File: config.mk
export PLATFORM = ihp-sg13g2
export DESIGN_NAME = writeback_queue
export DESIGN_NICKNAME = d
export VERILOG_FILES = /design/src/rtl/writeback_queue.sv
export SDC_FILE = /design/constraint.sdc
export NUM_CORES = 1
export LEC_CHECK = 0
export ABC_AREA = 1
export BUFFER_PORTS_ARGS = -buffer_cell sg13g2_buf_1
export CORE_ASPECT_RATIO = 0.7
export CORE_MARGIN = 35
export CORE_UTILIZATION = 49
export CTS_CLUSTER_SIZE = 5
export DETAILED_ROUTE_END_ITERATION = 16
export PLACE_DENSITY = 0.74
export SKIP_LAST_GASP = 1
export SYNTH_ARGS = -nofsm -noshare
export SYNTH_HDL_FRONTEND = slang
export SYNTH_SLANG_ARGS = --single-unit
File: constraint.sdc
create_clock -name clock -period 0.93 [get_ports clock]
set_input_delay 0.093 -clock clock [delete_from_list [all_inputs] [get_ports clock]]
set_output_delay 0.093 -clock clock [all_outputs]
set_load 0.03 [all_outputs]
File: src/rtl/writeback_queue.sv
// writeback_queue
//   FIFO of (register index, byte) write-backs draining into an 8 x 8-bit
//   register bank through a registered output stage. One entry is issued per
//   cycle while drain_stall is low and the queue holds entries.
//
//   Optional feature: define WRITEBACK_BYPASS_EN to build the read bypass
//   (rd_hit/rd_data report the youngest pending write to rd_addr). Without
//   the macro rd_hit and rd_data are tied to zero.
//
// Ports
//   clock, reset        sole clock; synchronous active-high reset
//   in_valid/in_ready   producer handshake; in_ready = count < DEPTH
//   in_addr, in_data    destination register index and byte
//   drain_stall         blocks issue to the register bank
//   reg_we, reg_data    one-hot write enable pulse and shared data bus
//   rd_addr             register index being read by the consumer
//   rd_hit, rd_data     bypass result
//   count               queued entries, excluding the output stage
module writeback_queue #(
    parameter int unsigned DEPTH = 4
) (
    input  logic       clock,
    input  logic       reset,
    input  logic       in_valid,
    output logic       in_ready,
    input  logic [2:0] in_addr,
    input  logic [7:0] in_data,
    input  logic       drain_stall,
    output logic [7:0] reg_we,
    output logic [7:0] reg_data,
    input  logic [2:0] rd_addr,
    output logic       rd_hit,
    output logic [7:0] rd_data,
    output logic [3:0] count
);

    localparam int unsigned PW = $clog2(DEPTH);

    typedef struct packed {
        logic [2:0] addr;
        logic [7:0] data;
    } entry_t;

    entry_t          mem_q [DEPTH];
    entry_t          mem_d [DEPTH];
    logic [PW-1:0]   wr_ptr_q, wr_ptr_d;
    logic [PW-1:0]   rd_ptr_q, rd_ptr_d;
    logic [3:0]      count_q, count_d;
    logic            out_valid_q, out_valid_d;
    entry_t          out_q, out_d;

    logic            push;
    logic            pop;

    // in_ready looks only at the stored count, never at a same-cycle pop.
    assign in_ready = (count_q < 4'(DEPTH));
    assign push     = in_valid && in_ready;
    assign pop      = (count_q != 4'd0) && !drain_stall;

    always_comb begin
        mem_d       = mem_q;
        wr_ptr_d    = wr_ptr_q;
        rd_ptr_d    = rd_ptr_q;
        count_d     = count_q;
        out_valid_d = pop;
        out_d       = out_q;

        if (push) begin
            mem_d[wr_ptr_q] = '{addr: in_addr, data: in_data};
            // DEPTH is a power of two, so natural overflow wraps modulo DEPTH.
            wr_ptr_d        = wr_ptr_q + 1'b1;
        end

        // Output stage data holds its last value when nothing is issued.
        if (pop) begin
            out_d    = mem_q[rd_ptr_q];
            rd_ptr_d = rd_ptr_q + 1'b1;
        end

        case ({push, pop})
            2'b10:   count_d = count_q + 4'd1;
            2'b01:   count_d = count_q - 4'd1;
            default: count_d = count_q;
        endcase
    end

    always_ff @(posedge clock) begin
        if (reset) begin
            for (int unsigned i = 0; i < DEPTH; i++) begin
                mem_q[i] <= '0;
            end
            wr_ptr_q    <= '0;
            rd_ptr_q    <= '0;
            count_q     <= '0;
            out_valid_q <= 1'b0;
            out_q       <= '0;
        end else begin
            mem_q       <= mem_d;
            wr_ptr_q    <= wr_ptr_d;
            rd_ptr_q    <= rd_ptr_d;
            count_q     <= count_d;
            out_valid_q <= out_valid_d;
            out_q       <= out_d;
        end
    end

    assign reg_we   = out_valid_q ? (8'd1 << out_q.addr) : '0;
    assign reg_data = out_q.data;
    assign count    = count_q;

`ifdef WRITEBACK_BYPASS_EN
    logic          byp_hit;
    logic [7:0]    byp_data;
    logic [PW-1:0] byp_idx;

    // Output stage is checked first; queue entries are then scanned oldest
    // to youngest so the youngest match overrides everything before it.
    always_comb begin
        byp_hit  = 1'b0;
        byp_data = '0;
        byp_idx  = '0;
        if (out_valid_q && (out_q.addr == rd_addr)) begin
            byp_hit  = 1'b1;
            byp_data = out_q.data;
        end
        for (int unsigned i = 0; i < DEPTH; i++) begin
            byp_idx = rd_ptr_q + PW'(i);
            if ((i < 32'(count_q)) && (mem_q[byp_idx].addr == rd_addr)) begin
                byp_hit  = 1'b1;
                byp_data = mem_q[byp_idx].data;
            end
        end
    end

    assign rd_hit  = byp_hit;
    assign rd_data = byp_data;
`else
    logic unused_rd_addr;
    assign unused_rd_addr = ^rd_addr;
    assign rd_hit         = 1'b0;
    assign rd_data        = '0;
`endif

endmodule

# Word level (Yosys, flattened, before mapping)
# Index checks and enable logic that the tools add are counted.
# totals
output_inout_bits,30
inputBits,18
ff_bits,64
# classes
reduce_logical,6
addsub,4
eq_ne,2
muxes,8
shift,1
bitwise_logic,2
order_cmp,4
# op_table
op,count
$bwmux W44,1
$mux W11,3
$bmux W11 S2,1
$demux W11 S2,1
$mux W8,1
$pmux W4 S2,1
$shl A1 B3 Y8 const A,1
$ge A3 B3 Y1 const B,2
$not A2 Y3,2
$add A2 B1 Y2 const B,2
$add A4 B1 Y4 const B,1
$lt A4 B3 Y1 const B,1
$reduce_bool A4 Y1,1
$sub A4 B1 Y4 const B,1
$logic_and A1 B1 Y1,3
$lt A3 B1 Y1 const B,1
$eq A2 B1 Y1 const B,1
$eq A2 B2 Y1 const B,1
$reduce_bool A2 Y1,1
$logic_not A1 Y1,1

# Longest topological paths before layout
# Gate-level depths: netlist of the first run.
# depth
word_depth,6
depth_mapped,9
depth_no_buf,9

# Worst setup path before layout of the first run
# OpenSTA, ideal clock, no wires.
# synth_timing
path_kind,register -> register
from,register count_q[2] (netlist: count[2])
to,register mem_q[3] (netlist bit)
path_slack_ps,-201
setup_time_ps,122
t_required_ps,808
t_arrival_ps,1009
period_less_slack_ps,1131
stages_incl_launch_ff,9
path_cell_list,dfrbpq_1 -> nor2_2 -> nand2_2 -> nor2_2 -> inv_2 -> nor2_2 -> buf_8 -> o21ai_1 -> a21oi_2
# synth_between
elab_chain_cells,2
# synth_lines
element,line_no,text
"start, declared",48,"logic [3:0] count_q, count_d;"
"start signal, assigned",101,count_q <= count_d;
$lt A4 B3 Y1,56,assign in_ready = (count_q < 4'(DEPTH));
via in_ready,25,"output logic in_ready,"
$logic_and A1 B1 Y1,57,assign push = in_valid && in_ready;
"end signal, assigned",98,mem_q <= mem_d;
"end, declared",44,entry_t mem_q [DEPTH];
# The timed path passes the listed nets, and every way through them passes these cells.
# A chain may end at the register's enable or synchronous reset.

# Worst setup path after layout of the first run
# layout_timing
from,register count_q[1] (netlist: count[1])
to,register count_q[2] (netlist: count[2])
# layout_between
elab_chain_cells,4
elab_cells_between_ends,10
# layout_lines
element,line_no,text
$lt A4 B3 Y1 / $reduce_bool A4 Y1 (equally long branches),"56, 58",
$logic_and A1 B1 Y1 (on tied branches),"57, 58",
$eq A2 B1 Y1 / $eq A2 B2 Y1 (equally long branches),80,"case ({push, pop})"
$pmux W4 S2 / $reduce_bool A2 Y1 (equally long branches),--,
# Several ways; a longest one is shown, not always the timed one.

==> results of run 1 <==
layout make-up:
| cell class | instances | share of cell area |
|---|---|---|
| clock buffers | 32 | 0.06151 |
| inverters | 49 | 0.03454 |
| multi-input cells | 214 | 0.2599 |
| flip-flops and latches | 64 | 0.3869 |
| tie cells | 73 | 0.06508 |
| repair buffers | 127 | 0.1921 |
cells by family (layout without fill, tap and decap cells):
family | count (synthesis) | count (layout) | share of synthesized area
AOI/OAI and AO/OA | 154 | 154 | 0.2529
xor gates and xnor gates | 2 | 2 | 0.005010
buffers and inverters | 91 | 208 | 0.1140
DFF | 64 | 64 | 0.5410
other | 2 | 73 | 0.002505
and+or+nand+nor | 58 | 58 | 0.08454
registers in the layout, indices dropped and copies added, names as in the netlist:
register / cells
out_q: 3
count: 4
reg_data: 8
wr_ptr_q: 2
rd_ptr_q: 2
out_valid_q: 1
mem_q: 44
repair_timing:
action                                  in CTS  in global routing
setup buffers                               18                  8
pin swaps                                   11                 11
hold buffers                                11                  1
endpoints found under the setup margin      57                 73
gates resized for setup                     41                 34
hold endpoints to repair                    38                  1
critical path, cell delays in order, from the launching register on:
cell	delay [ns]
dfrbpq_1	0.20
nor2_2	0.04
nand2_1	0.04
nand3_1	0.17
buf_1	0.12
xnor2_1	0.12
a21oi_1	0.09
nand2_1	0.08
a21oi_2	0.07
Yosys cell counts, drive strengths merged:
| master | number | area [sq um] |
|---|---|---|
| nor3 | 14 | 127.0 |
| nand2b | 9 | 81.65 |
| dfrbpq | 64 | 3135 |
| buf | 42 | 390.1 |
| tiehi | 1 | 7.258 |
| nand2 | 18 | 134.3 |
| and2 | 1 | 9.072 |
| a22oi | 8 | 86.79 |
| nand3 | 3 | 27.22 |
| nor2b | 1 | 9.072 |
| a21oi | 74 | 714.9 |
| a221oi | 2 | 29.03 |
| xnor2 | 2 | 29.03 |
| inv | 49 | 270.3 |
| o21ai | 70 | 635.0 |
| nor2 | 12 | 101.6 |
| tielo | 1 | 7.258 |
routing by layer:
metal / track usage / vias up / routed length [um]
Metal5: 0 / - / 0
Metal4: 0 / 0 / 492
Metal3: 0.08690 / 77 / 5531
Metal2: 0.1173 / 1266 / 6246
Metal1: - / 1573 / -
where the power goes:
group | switching (mW) | internal (mW)
registers | 0.173 | 4.47
clock network | 0.815 | 1.47
logic | 1.49 | 1.09
layout by cell type (no fill, tap or decap), types with 11 or more instances in the layout:
cell / Yosys / final
dfrbpq_1: 64 / 56
nor3_2: 0 / 11
dlygate4sd3_1: 0 / 12
o21ai_1: 70 / 70
buf_2: 8 / 17
buf_4: 3 / 11
a21oi_1: 66 / 60
tiehi: 1 / 64
buf_1: 28 / 78
buf_8: 3 / 40
a21oi_2: 8 / 14
inv_1: 47 / 43
nand2_1: 17 / 14
how the worst max path moves through the flow:
stage | start | endpoint | slack, ns | cells past startpoint
after floorplan | count[2] | mem_q[3] | -0.16 | 8
after global placement | count[2] | mem_q[6] | -0.05 | 8
after detailed placement | count[2] | mem_q[40] | -0.08 | 8
after CTS | count[3] | mem_q[30] | -0.1 | 8
after global routing | count[3] | mem_q[29] | -0.20 | 8
final | count[1] | count[2] | -0.11 | 8
per-stage QoR:
step | util | cells | setup TNS, ns | total power, mW | cell area [sq um]
finish | 0.7225 | 559 | -3.279 | 9.507 | 8141
global route | 0.7225 | 559 | -8.551 | 9.956 | 8141
CTS | 0.6986 | 555 | -2.857 | 9.297 | 7871
detailed placement | 0.6082 | 494 | -2.078 | 6.755 | 6853
global placement | 0.6082 | 494 | -1.081 | 6.685 | 6853
floorplan | - | 442 | -6.244 | 6.093 | 6405
==> key figures, run 1 <==
Floorplan
  • Die Footprint: roughly 32,000 sq um
  • Die height: 161.0 um
  • # IOs: 48
  • Num rows: 23
  • Core area: 11,270 sq um
  • Starting Density: 0.5143
  • Die width: 200.0 um
  • TAP cells: 0

Drt
  • Router iterations before antenna repair: 4
  • Post-route DRC: 0
  • DR WL/cell: between 20 and 25 um
  • Total wire length: 12.27 mm
  • ANT nets after route: 0
  • Vias: 2,916
  • DRT iter0 DRCs: 215
  • Vias per inst: between 5 and 6

Job
  • Max-cap check violation count: 0

Final layout
  • Reg area: ~3100 sq um
  • Area grow syn2layout: 40.48%
  • Nets: 564
  • Ant diodes: 0
  • Filler cells: between 400 and 500
  • Fraction of layout cells with a size suffix above 1: 0.2111
  • Multi-input logic area: about 2100 sq um

GRT
  • Vias in the first global route: around 2,900
  • Initial antenna violation count: 0
  • Overflow after GRT: 0
  • Gr usage total: 0.05035
  • Largest net degree at the start of global routing: 17
  • First-pass GRT wire length: approximately 18 mm

Timing
  • Tcrit/Tclk final: 1.123
  • Worst Tran Pin Value: roughly 0.2 ns
  • Max Slew Vio Count: 0
  • Hold Fails Final Rpt: 0
  • Minimum clock period: about 1.0 ns
  • Max-fanout violation count: 1
  • Clock Skews: 0.003919 ns
  • Setup WS post-layout: -0.1148 ns
  • FMAX: approximately 960 MHz
  • Hold_ws: roughly 0.043 ns
  • Slew HR: 0.9190
  • Final setup fails: 55
  • RSZ-0062 raised after global routing: true

Status
  • Failing checks: fanout limit, setup timing
  • Status: finished, violations left

Setup path
  • Reg2Reg Depth: 8
  • Crit Path Max Fanout: 4
  • Setup CP Type: flip-flop to flip-flop
  • R2r endpoint: count[2]
  • RR Startpoint: count[1]
  • CP endpoint kind: flip-flop
  • Flop-to-flop setup slack: -0.11 ns
  • Arrival @ worst endpoint: around 1.3 ns
  • Critical Path Start Type: flip-flop
  • CP required: 1.13 ns

Logic synthesis
  • Netlist area before placement: 5795 sq um
  • Post-Syn Area per Cell: about 16 sq um
  • Synthesis-stage register bit count: between 60 and 70
  • Register area share after synthesis: 0.5410
  • Synth unique cells: 24
  • Synth Instances: 371
  • YS warnings: 1

Clocking
  • Reg clk slew, reported paths: 0.03 ns
  • CTS tree: built
  • Inserted Clock Buffers: 17
  • Clock sinks: 64
  • CTS H-tree lvls: 4
  • Worst skew pair latency: 0.33 ns
  • Maximum buffer depth of the clock tree: 2
  • Clock root buffer: buf_4

Power and ir drop
  • Cell Pwr Density: 1168 nW/um^2
  • Leakage: 264.5 nW
  • Max rail drop VDD: 16.84 mV

Place
  • Routability Congestion: 0.5079
  • Hpwl dp: 8.915 mm
  • Pre-CTS WS: -0.08146 ns
  • PortBufs: 35

Hold path
  • Worst min path class: input port to flip-flop
  • Min-delay src: drain_stall
  • Cell count of the worst hold path: 4
  • Worst Hold Endpoint: count[3]
No activity file was read; power rests on OpenSTA's default activity.
==> run 2: changes to the inputs <==
==> constraint.sdc (replaced) <==
create_clock -name clock -period 0.93 [get_ports clock]
set_input_delay 0.093 -clock clock [delete_from_list [all_inputs] [get_ports clock]]
set_output_delay 0.093 -clock clock [all_outputs]
set_load 0.1 [all_outputs]
==> key figures, run 2 (synthesis results as in run 1) <==
Status
  • Status: finished, violations left (unchanged)
  • Failing checks: fanout limit, setup timing (unchanged)

Clocking
  • Maximum buffer depth of the clock tree: 2 (unchanged)
  • Clock sinks: 64 (unchanged)
  • CTS H-tree lvls: 4 (unchanged)
  • Worst skew pair latency: 0.33 ns (about the same)
  • Reg clk slew, reported paths: 0.04 ns (was 0.03 ns)
  • Inserted Clock Buffers: 17 (unchanged)
  • Clock root buffer: buf_4 (unchanged)
  • CTS tree: built (unchanged)

Place
  • Area post-placement: 7107 sq um (was 6853 sq um)
  • Placed Cells: 494 (unchanged)
  • Hpwl dp: 9.632 mm (was 8.915 mm)
  • PortBufs: 35 (unchanged)
  • Pre-CTS WS: -0.1731 ns (was -0.08146 ns)
  • Routability Congestion: 0.5110 (was 0.5079)

Setup path
  • RR Startpoint: count[2] (was count[1])
  • Slowest CP cell: dfrbpq_2 (was dfrbpq_1)
  • Setup CP Type: flip-flop to flip-flop (unchanged)
  • Critical Path Start Type: flip-flop (unchanged)
  • R2r endpoint: mem_q[11] (was count[2])
  • CP Cell Sequence: nor2_2 -> nand2_2 -> buf_2 -> inv_4 -> nand3_1 -> buf_8 -> buf_8 -> o21ai_1 -> a21oi_2 (was nor2_2 -> nand2_1 -> nand3_1 -> buf_1 -> xnor2_1 -> a21oi_1 -> nand2_1 -> a21oi_2)
  • Flop-to-flop setup slack: -0.24 ns (was -0.11 ns)
  • Crit Path Max Fanout: 5 (was 4)
  • CP endpoint: mem_q[11] (was count[2])
  • Crit-path max cell delay: 0.20 ns (about the same)
  • Cell mode on critical path: buf_8 (was nand2_1)
  • Arrival @ worst endpoint: 1.37 ns (was 1.25 ns)
  • CP startpoint: count[2] (was count[1])
  • CP endpoint kind: flip-flop (unchanged)
  • CP required: 1.13 ns (about the same)
  • Reg2Reg Depth: 9 (was 8)

Timing
  • Max Slew Vio Count: 0 (unchanged)
  • Hold Fails Final Rpt: 0 (unchanged)
  • Minimum clock period: 1.168 ns (was 1.045 ns)
  • FMAX: 856.4 MHz (was 957.1 MHz)
  • Setup TNS Final: -9.881 ns (was -3.279 ns)
  • Max-fanout violation count: 1 (unchanged)
  • Hold_ws: 0.01404 ns (was 0.04304 ns)
  • Setup WS post-layout: -0.2377 ns (was -0.1148 ns)
  • Worst Tran Pin Value: 0.2423 ns (was 0.2031 ns)
  • Tcrit/Tclk final: 1.256 (was 1.123)
  • Final setup fails: 66 (was 55)
  • Clock Skews: 0.007919 ns (was 0.003919 ns)
  • RSZ-0062 raised after global routing: true (unchanged)
  • Slew HR: 0.9034 (was 0.9190)

Floorplan
  • # IOs: 48 (unchanged)
  • Num rows: 23 (unchanged)
  • Die height: 161.0 um (unchanged)
  • Core area: 11,270 sq um (unchanged)
  • Die width: 200.0 um (unchanged)
  • TAP cells: 0 (unchanged)
  • Die Footprint: 32,200 sq um (unchanged)
  • Starting Density: 0.5143 (unchanged)

GRT
  • Largest net degree at the start of global routing: 17 (unchanged)
  • Gr usage total: 0.05597 (was 0.05035)
  • Overflow after GRT: 0 (unchanged)
  • Metal2 Usage GRT: 0.1412 (was 0.1173)
  • Metal3 Use GR: 0.08787 (was 0.08690)
  • Vias in the first global route: 3,100 (was 2,906)
  • Metal4 GRT Util: 0 (unchanged)
  • Initial antenna violation count: 0 (unchanged)
  • First-pass GRT wire length: 20.48 mm (was 18.31 mm)
  • Busiest grt layer: Metal2 (unchanged)

Final layout
  • Filler cells: 435 (was 485)
  • Commonest non-fill, non-tap cell in the layout: o21ai_1 (was buf_1)
  • Ant diodes: 0 (unchanged)
  • Area grow syn2layout: 47.50% (was 40.48%)
  • Nets: 577 (was 564)
  • Commonest cells after routing, fill and taps aside: o21ai_1 (70), buf_1 (68), tiehi (64) (was buf_1 (78), o21ai_1 (70), tiehi (64))
  • Max reg flops: 44 (unchanged)
  • Post-layout util: 0.7586 (was 0.7225)
  • Largest Register: mem_q (unchanged)
  • Post-Layout Inst Area: 8548 sq um (was 8141 sq um)
  • Final instance count without filler cells: 571 (was 559)
  • Fraction of layout cells with a size suffix above 1: 0.2592 (was 0.2111)

Drt
  • Post-route Metal2 wirelength: 7.468 mm (was 6.246 mm)
  • Router iterations before antenna repair: 4 (unchanged)
  • DRT iter0 DRCs: 237 (was 215)
  • WL Metal3: 6.209 mm (was 5.531 mm)
  • ANT nets after route: 0 (unchanged)
  • Vias: 3,286 (was 2,916)
  • Post-route DRC: 0 (unchanged)
  • Metal4 WL: 1.065 mm (was 492 um)
  • Vias per inst: 5.755 (was 5.216)
  • DR WL/cell: 25.90 um (was 21.95 um)
  • Total wire length: 14.79 mm (was 12.27 mm)

Power and ir drop
  • Leakage: 252.6 nW (was 264.5 nW)
  • Cell Pwr Density: 1244 nW/um^2 (was 1168 nW/um^2)
  • Total power: 10.63 mW (was 9.507 mW)
  • Max rail drop VDD: 14.10 mV (was 16.84 mV)

Job
  • Max-cap check violation count: 0 (unchanged)

Hold path
  • Worst min path class: input port to flip-flop (unchanged)
==> run 2: area by class of cell <==
| type | instances | area [sq um] | area share |
|---|---|---|---|
| Clock buffer | 31 | 493.5 | 0.05774 |
| Sequential cell | 64 | 3148 | 0.3683 |
| Timing Repair Buffer | 140 | 1940 | 0.2269 |
| Inverter | 49 | 297.6 | 0.03481 |
| Multi-Input combinational cell | 214 | 2139 | 0.2503 |
| Tie cell | 73 | 529.8 | 0.06198 |
==> run 2: where the power goes <==
group | switching [mW] | internal [mW]
logic | 2.28 | 1.39
clock network | 0.839 | 1.46
registers | 0.195 | 4.46
==> run 2: how the worst min path moves through the flow <==
stage               slack, ns  depth (start not counted)       start   endpoint
CTS                      0.01                          3  in_data[3]   mem_q[3]
global placement         0.28                          2   mem_q[11]  mem_q[11]
finish                   0.01                          3  in_data[3]   mem_q[3]
floorplan                0.21                          2  in_data[1]   mem_q[1]
detailed placement       0.29                          2   mem_q[12]  mem_q[12]
global route             0.02                          3  in_data[3]  mem_q[14]
==> run 2: metal layers <==
metal	up-vias	part of all wire
Metal4	8	0.072
Metal3	170	0.42
Metal2	1512	0.50
Metal1	1596	-
Metal5	-	0.0031
==> run 2: critical path: cells and delay by family (launching register included) <==
kind	cells	cell delay, ns
buffers and inverters	4	0.35
AOI/OAI and AO/OA	2	0.18
DFF	1	0.20
and+or+nand+nor	3	0.31
==> run 2: what timing repair did <==
item	4_1_cts	5_1_grt
hold endpoints to repair	28	0
gates resized for setup	42	41
cloned	0	0
hold buffers	10	0
pin swaps	18	20
endpoints found under the setup margin	63	75
setup buffers	25	17
==> run 3: changes to the inputs <==
--- a/config.mk
+++ b/config.mk
@@ -13,4 +13,5 @@
 export CTS_CLUSTER_SIZE = 5
 export DETAILED_ROUTE_END_ITERATION = 16
+export HOLD_SLACK_MARGIN = 0.03
 export PLACE_DENSITY = 0.74
 export SKIP_LAST_GASP = 1
==> constraint.sdc (replaced) <==
create_clock -name clock -period 0.93 [get_ports clock]
set_input_delay 0 -clock clock [delete_from_list [all_inputs] [get_ports clock]]
set_output_delay 0 -clock clock [all_outputs]
set_load 0.1 [all_outputs]
==> key figures, run 3 (synthesis results as in run 1) <==
Drt
  • Post-route DRC: 0 (unchanged)
  • ANT nets after route: 0 (unchanged)
  • Total wire length: 11.97 mm (was 14.79 mm)
  • Vias per inst: 5.249 (was 5.755)
  • Router iterations before antenna repair: 4 (unchanged)
  • DRT iter0 DRCs: 141 (was 237)
  • Vias: 2,934 (was 3,286)
  • DR WL/cell: 21.42 um (was 25.90 um)

Floorplan
  • Starting Density: 0.5143 (unchanged)
  • Num rows: 23 (unchanged)
  • # IOs: 48 (unchanged)
  • TAP cells: 0 (unchanged)
  • Die height: 161.0 um (unchanged)
  • Core area: 11,270 sq um (unchanged)
  • Die Footprint: 32,200 sq um (unchanged)
  • Die width: 200.0 um (unchanged)

Hold path
  • Worst min path class: input port to flip-flop (unchanged)

GRT
  • Gr usage total: 0.04969 (was 0.05597)
  • Largest net degree at the start of global routing: 17 (unchanged)
  • Initial antenna violation count: 0 (unchanged)
  • Overflow after GRT: 0 (unchanged)
  • First-pass GRT wire length: 18.25 mm (was 20.48 mm)
  • Vias in the first global route: 2,933 (was 3,100)

Place
  • Area post-placement: 6993 sq um (was 7107 sq um)
  • PortBufs: 35 (unchanged)
  • Routability Congestion: 0.5159 (was 0.5110)
  • Hpwl dp: 8.962 mm (was 9.632 mm)

Timing
  • Max Slew Vio Count: 0 (unchanged)
  • Hold Fails Final Rpt: 0 (unchanged)
  • Final setup fails: 49 (was 66)
  • FMAX: 953.1 MHz (was 856.4 MHz)
  • Max-fanout violation count: 1 (unchanged)
  • Worst Tran Pin Value: 0.2207 ns (was 0.2423 ns)
  • Slew HR: 0.9120 (was 0.9034)
  • Setup TNS Final: -2.768 ns (was -9.881 ns)
  • Setup WS post-layout: -0.1192 ns (was -0.2377 ns)
  • Clock Skews: 0.003014 ns (was 0.007919 ns)
  • Tcrit/Tclk final: 1.128 (was 1.256)
  • RSZ-0062 raised after global routing: true (unchanged)
  • Minimum clock period: 1.049 ns (was 1.168 ns)
  • Hold_ws: 0.2563 ns (was 0.01404 ns)

Clocking
  • Worst skew pair latency: 0.33 ns (about the same)
  • Clock sinks: 64 (unchanged)
  • Reg clk slew, reported paths: 0.03 ns (was 0.04 ns)
  • CTS H-tree lvls: 4 (unchanged)
  • CTS tree: built (unchanged)
  • Maximum buffer depth of the clock tree: 2 (unchanged)
  • Inserted Clock Buffers: 17 (unchanged)
  • Clock root buffer: buf_4 (unchanged)

Status
  • Status: finished, violations left (unchanged)
  • Failing checks: fanout limit, setup timing (unchanged)

Setup path
  • Arrival @ worst endpoint: 1.25 ns (was 1.37 ns)
  • Flop-to-flop setup slack: -0.12 ns (was -0.24 ns)
  • CP endpoint kind: flip-flop (unchanged)
  • Crit Path Max Fanout: 4 (was 5)
  • CP required: 1.13 ns (about the same)
  • CP startpoint: count[3] (was count[2])
  • RR Startpoint: count[3] (was count[2])
  • Reg2Reg Depth: 9 (unchanged)
  • Setup CP Type: flip-flop to flip-flop (unchanged)
  • CP endpoint: count[2] (was mem_q[11])
  • Critical Path Start Type: flip-flop (unchanged)
  • R2r endpoint: count[2] (was mem_q[11])

Final layout
  • Multi-input logic area: 2099 sq um (was 2139 sq um)
  • Ant diodes: 0 (unchanged)
  • Nets: 565 (was 577)
  • Fraction of layout cells with a size suffix above 1: 0.2057 (was 0.2592)
  • Largest Register: mem_q (unchanged)
  • Post-layout util: 0.7201 (was 0.7586)
  • Commonest non-fill, non-tap cell in the layout: buf_1 (was o21ai_1)
  • Post-Layout Inst Area: 8114 sq um (was 8548 sq um)
  • Filler cells: 507 (was 435)
  • Commonest cells after routing, fill and taps aside: buf_1 (72), o21ai_1 (70), tiehi (64) (was o21ai_1 (70), buf_1 (68), tiehi (64))
  • Reg area: 3144 sq um (was 3148 sq um)
  • Area grow syn2layout: 40.01% (was 47.50%)
  • Max reg flops: 44 (unchanged)

Power and ir drop
  • Max rail drop VDD: 10.28 mV (was 14.10 mV)
  • Leakage: 259.4 nW (was 252.6 nW)
  • Cell Pwr Density: 1237 nW/um^2 (was 1244 nW/um^2)
  • Total power: 10.04 mW (was 10.63 mW)

Job
  • Max-cap check violation count: 0 (unchanged)
[run 3: changes by cell type in the layout (fill, tap and decap cells not counted), moves of 3 or more]
cell           previous run  this run
inv_4                     5         2
nand2_1                  12        15
nand2_2                   6         3
buf_16                    3         0
a21oi_1                  57        61
buf_1                    68        72
buf_8                    53        40
buf_2                    27        22
a21oi_2                  17        13
dlygate4sd3_1            10        15
[run 3: worst min-delay path by stage]
stage / end / from / slack, ns / depth (start not counted)
6_report: mem_q[2] / in_data[2] / 0.26 / 4
5_1_grt: mem_q[8] / in_addr[0] / 0.25 / 4
4_1_cts: count[3] / reset / 0.006 / 3
3_5_place_dp: mem_q[8] / in_addr[0] / 0.22 / 3
3_3_place_gp: mem_q[8] / in_addr[0] / 0.22 / 3
2_1_floorplan: mem_q[1] / in_data[1] / 0.12 / 2
[run 3: final cells by class]
| class | instances | share of cell area |
|---|---|---|
| flip-flops and latches | 64 | 0.3875 |
| tie cells | 73 | 0.06530 |
| repair buffers | 128 | 0.1925 |
| inverters | 49 | 0.03511 |
| multi-input cells | 214 | 0.2587 |
| clock buffers | 31 | 0.06082 |
[run 3: per-layer routing]
metal / track usage / vias up / routed length [um]
Metal5: 0 / - / 0
Metal4: 0 / 0 / 231
Metal3: 0.08625 / 65 / 5565
Metal2: 0.1151 / 1292 / 6177
Metal1: - / 1577 / -
[run 3: power breakdown]
part           total [mW]  switching [mW]  internal [mW]
Combinational        3.13            2.04           1.08
Sequential           4.64           0.182           4.46
Clock                2.27           0.807           1.46
Total                10.0            3.03           7.01
[run 3: critical path, cell delays in order (launching register included)]
cell	delay (ns)
dfrbpq_2	0.19
nor2_2	0.08
nand2_2	0.09
nand3_1	0.06
buf_4	0.11
xnor2_1	0.13
nor2_2	0.09
inv_1	0.04
nand2_1	0.06
a21oi_1	0.08
[run 3: what timing repair did]
item | in CTS | in global routing
resized for setup | 16 | 21
pin swaps | 3 | 6
setup buffers | 14 | 14
endpoints found under the setup margin | 52 | 72
hold buffers | 13 | 2
hold endpoints to repair | 52 | 7
[run 3: through the flow]
step / instances / setup slack, ns
6_report: 559 / -0.1192
5_1_grt: 559 / -0.2014
4_1_cts: 548 / -0.06226
3_5_place_dp: 490 / -0.08515
3_3_place_gp: 490 / -0.03456
2_1_floorplan: 442 / -0.5273
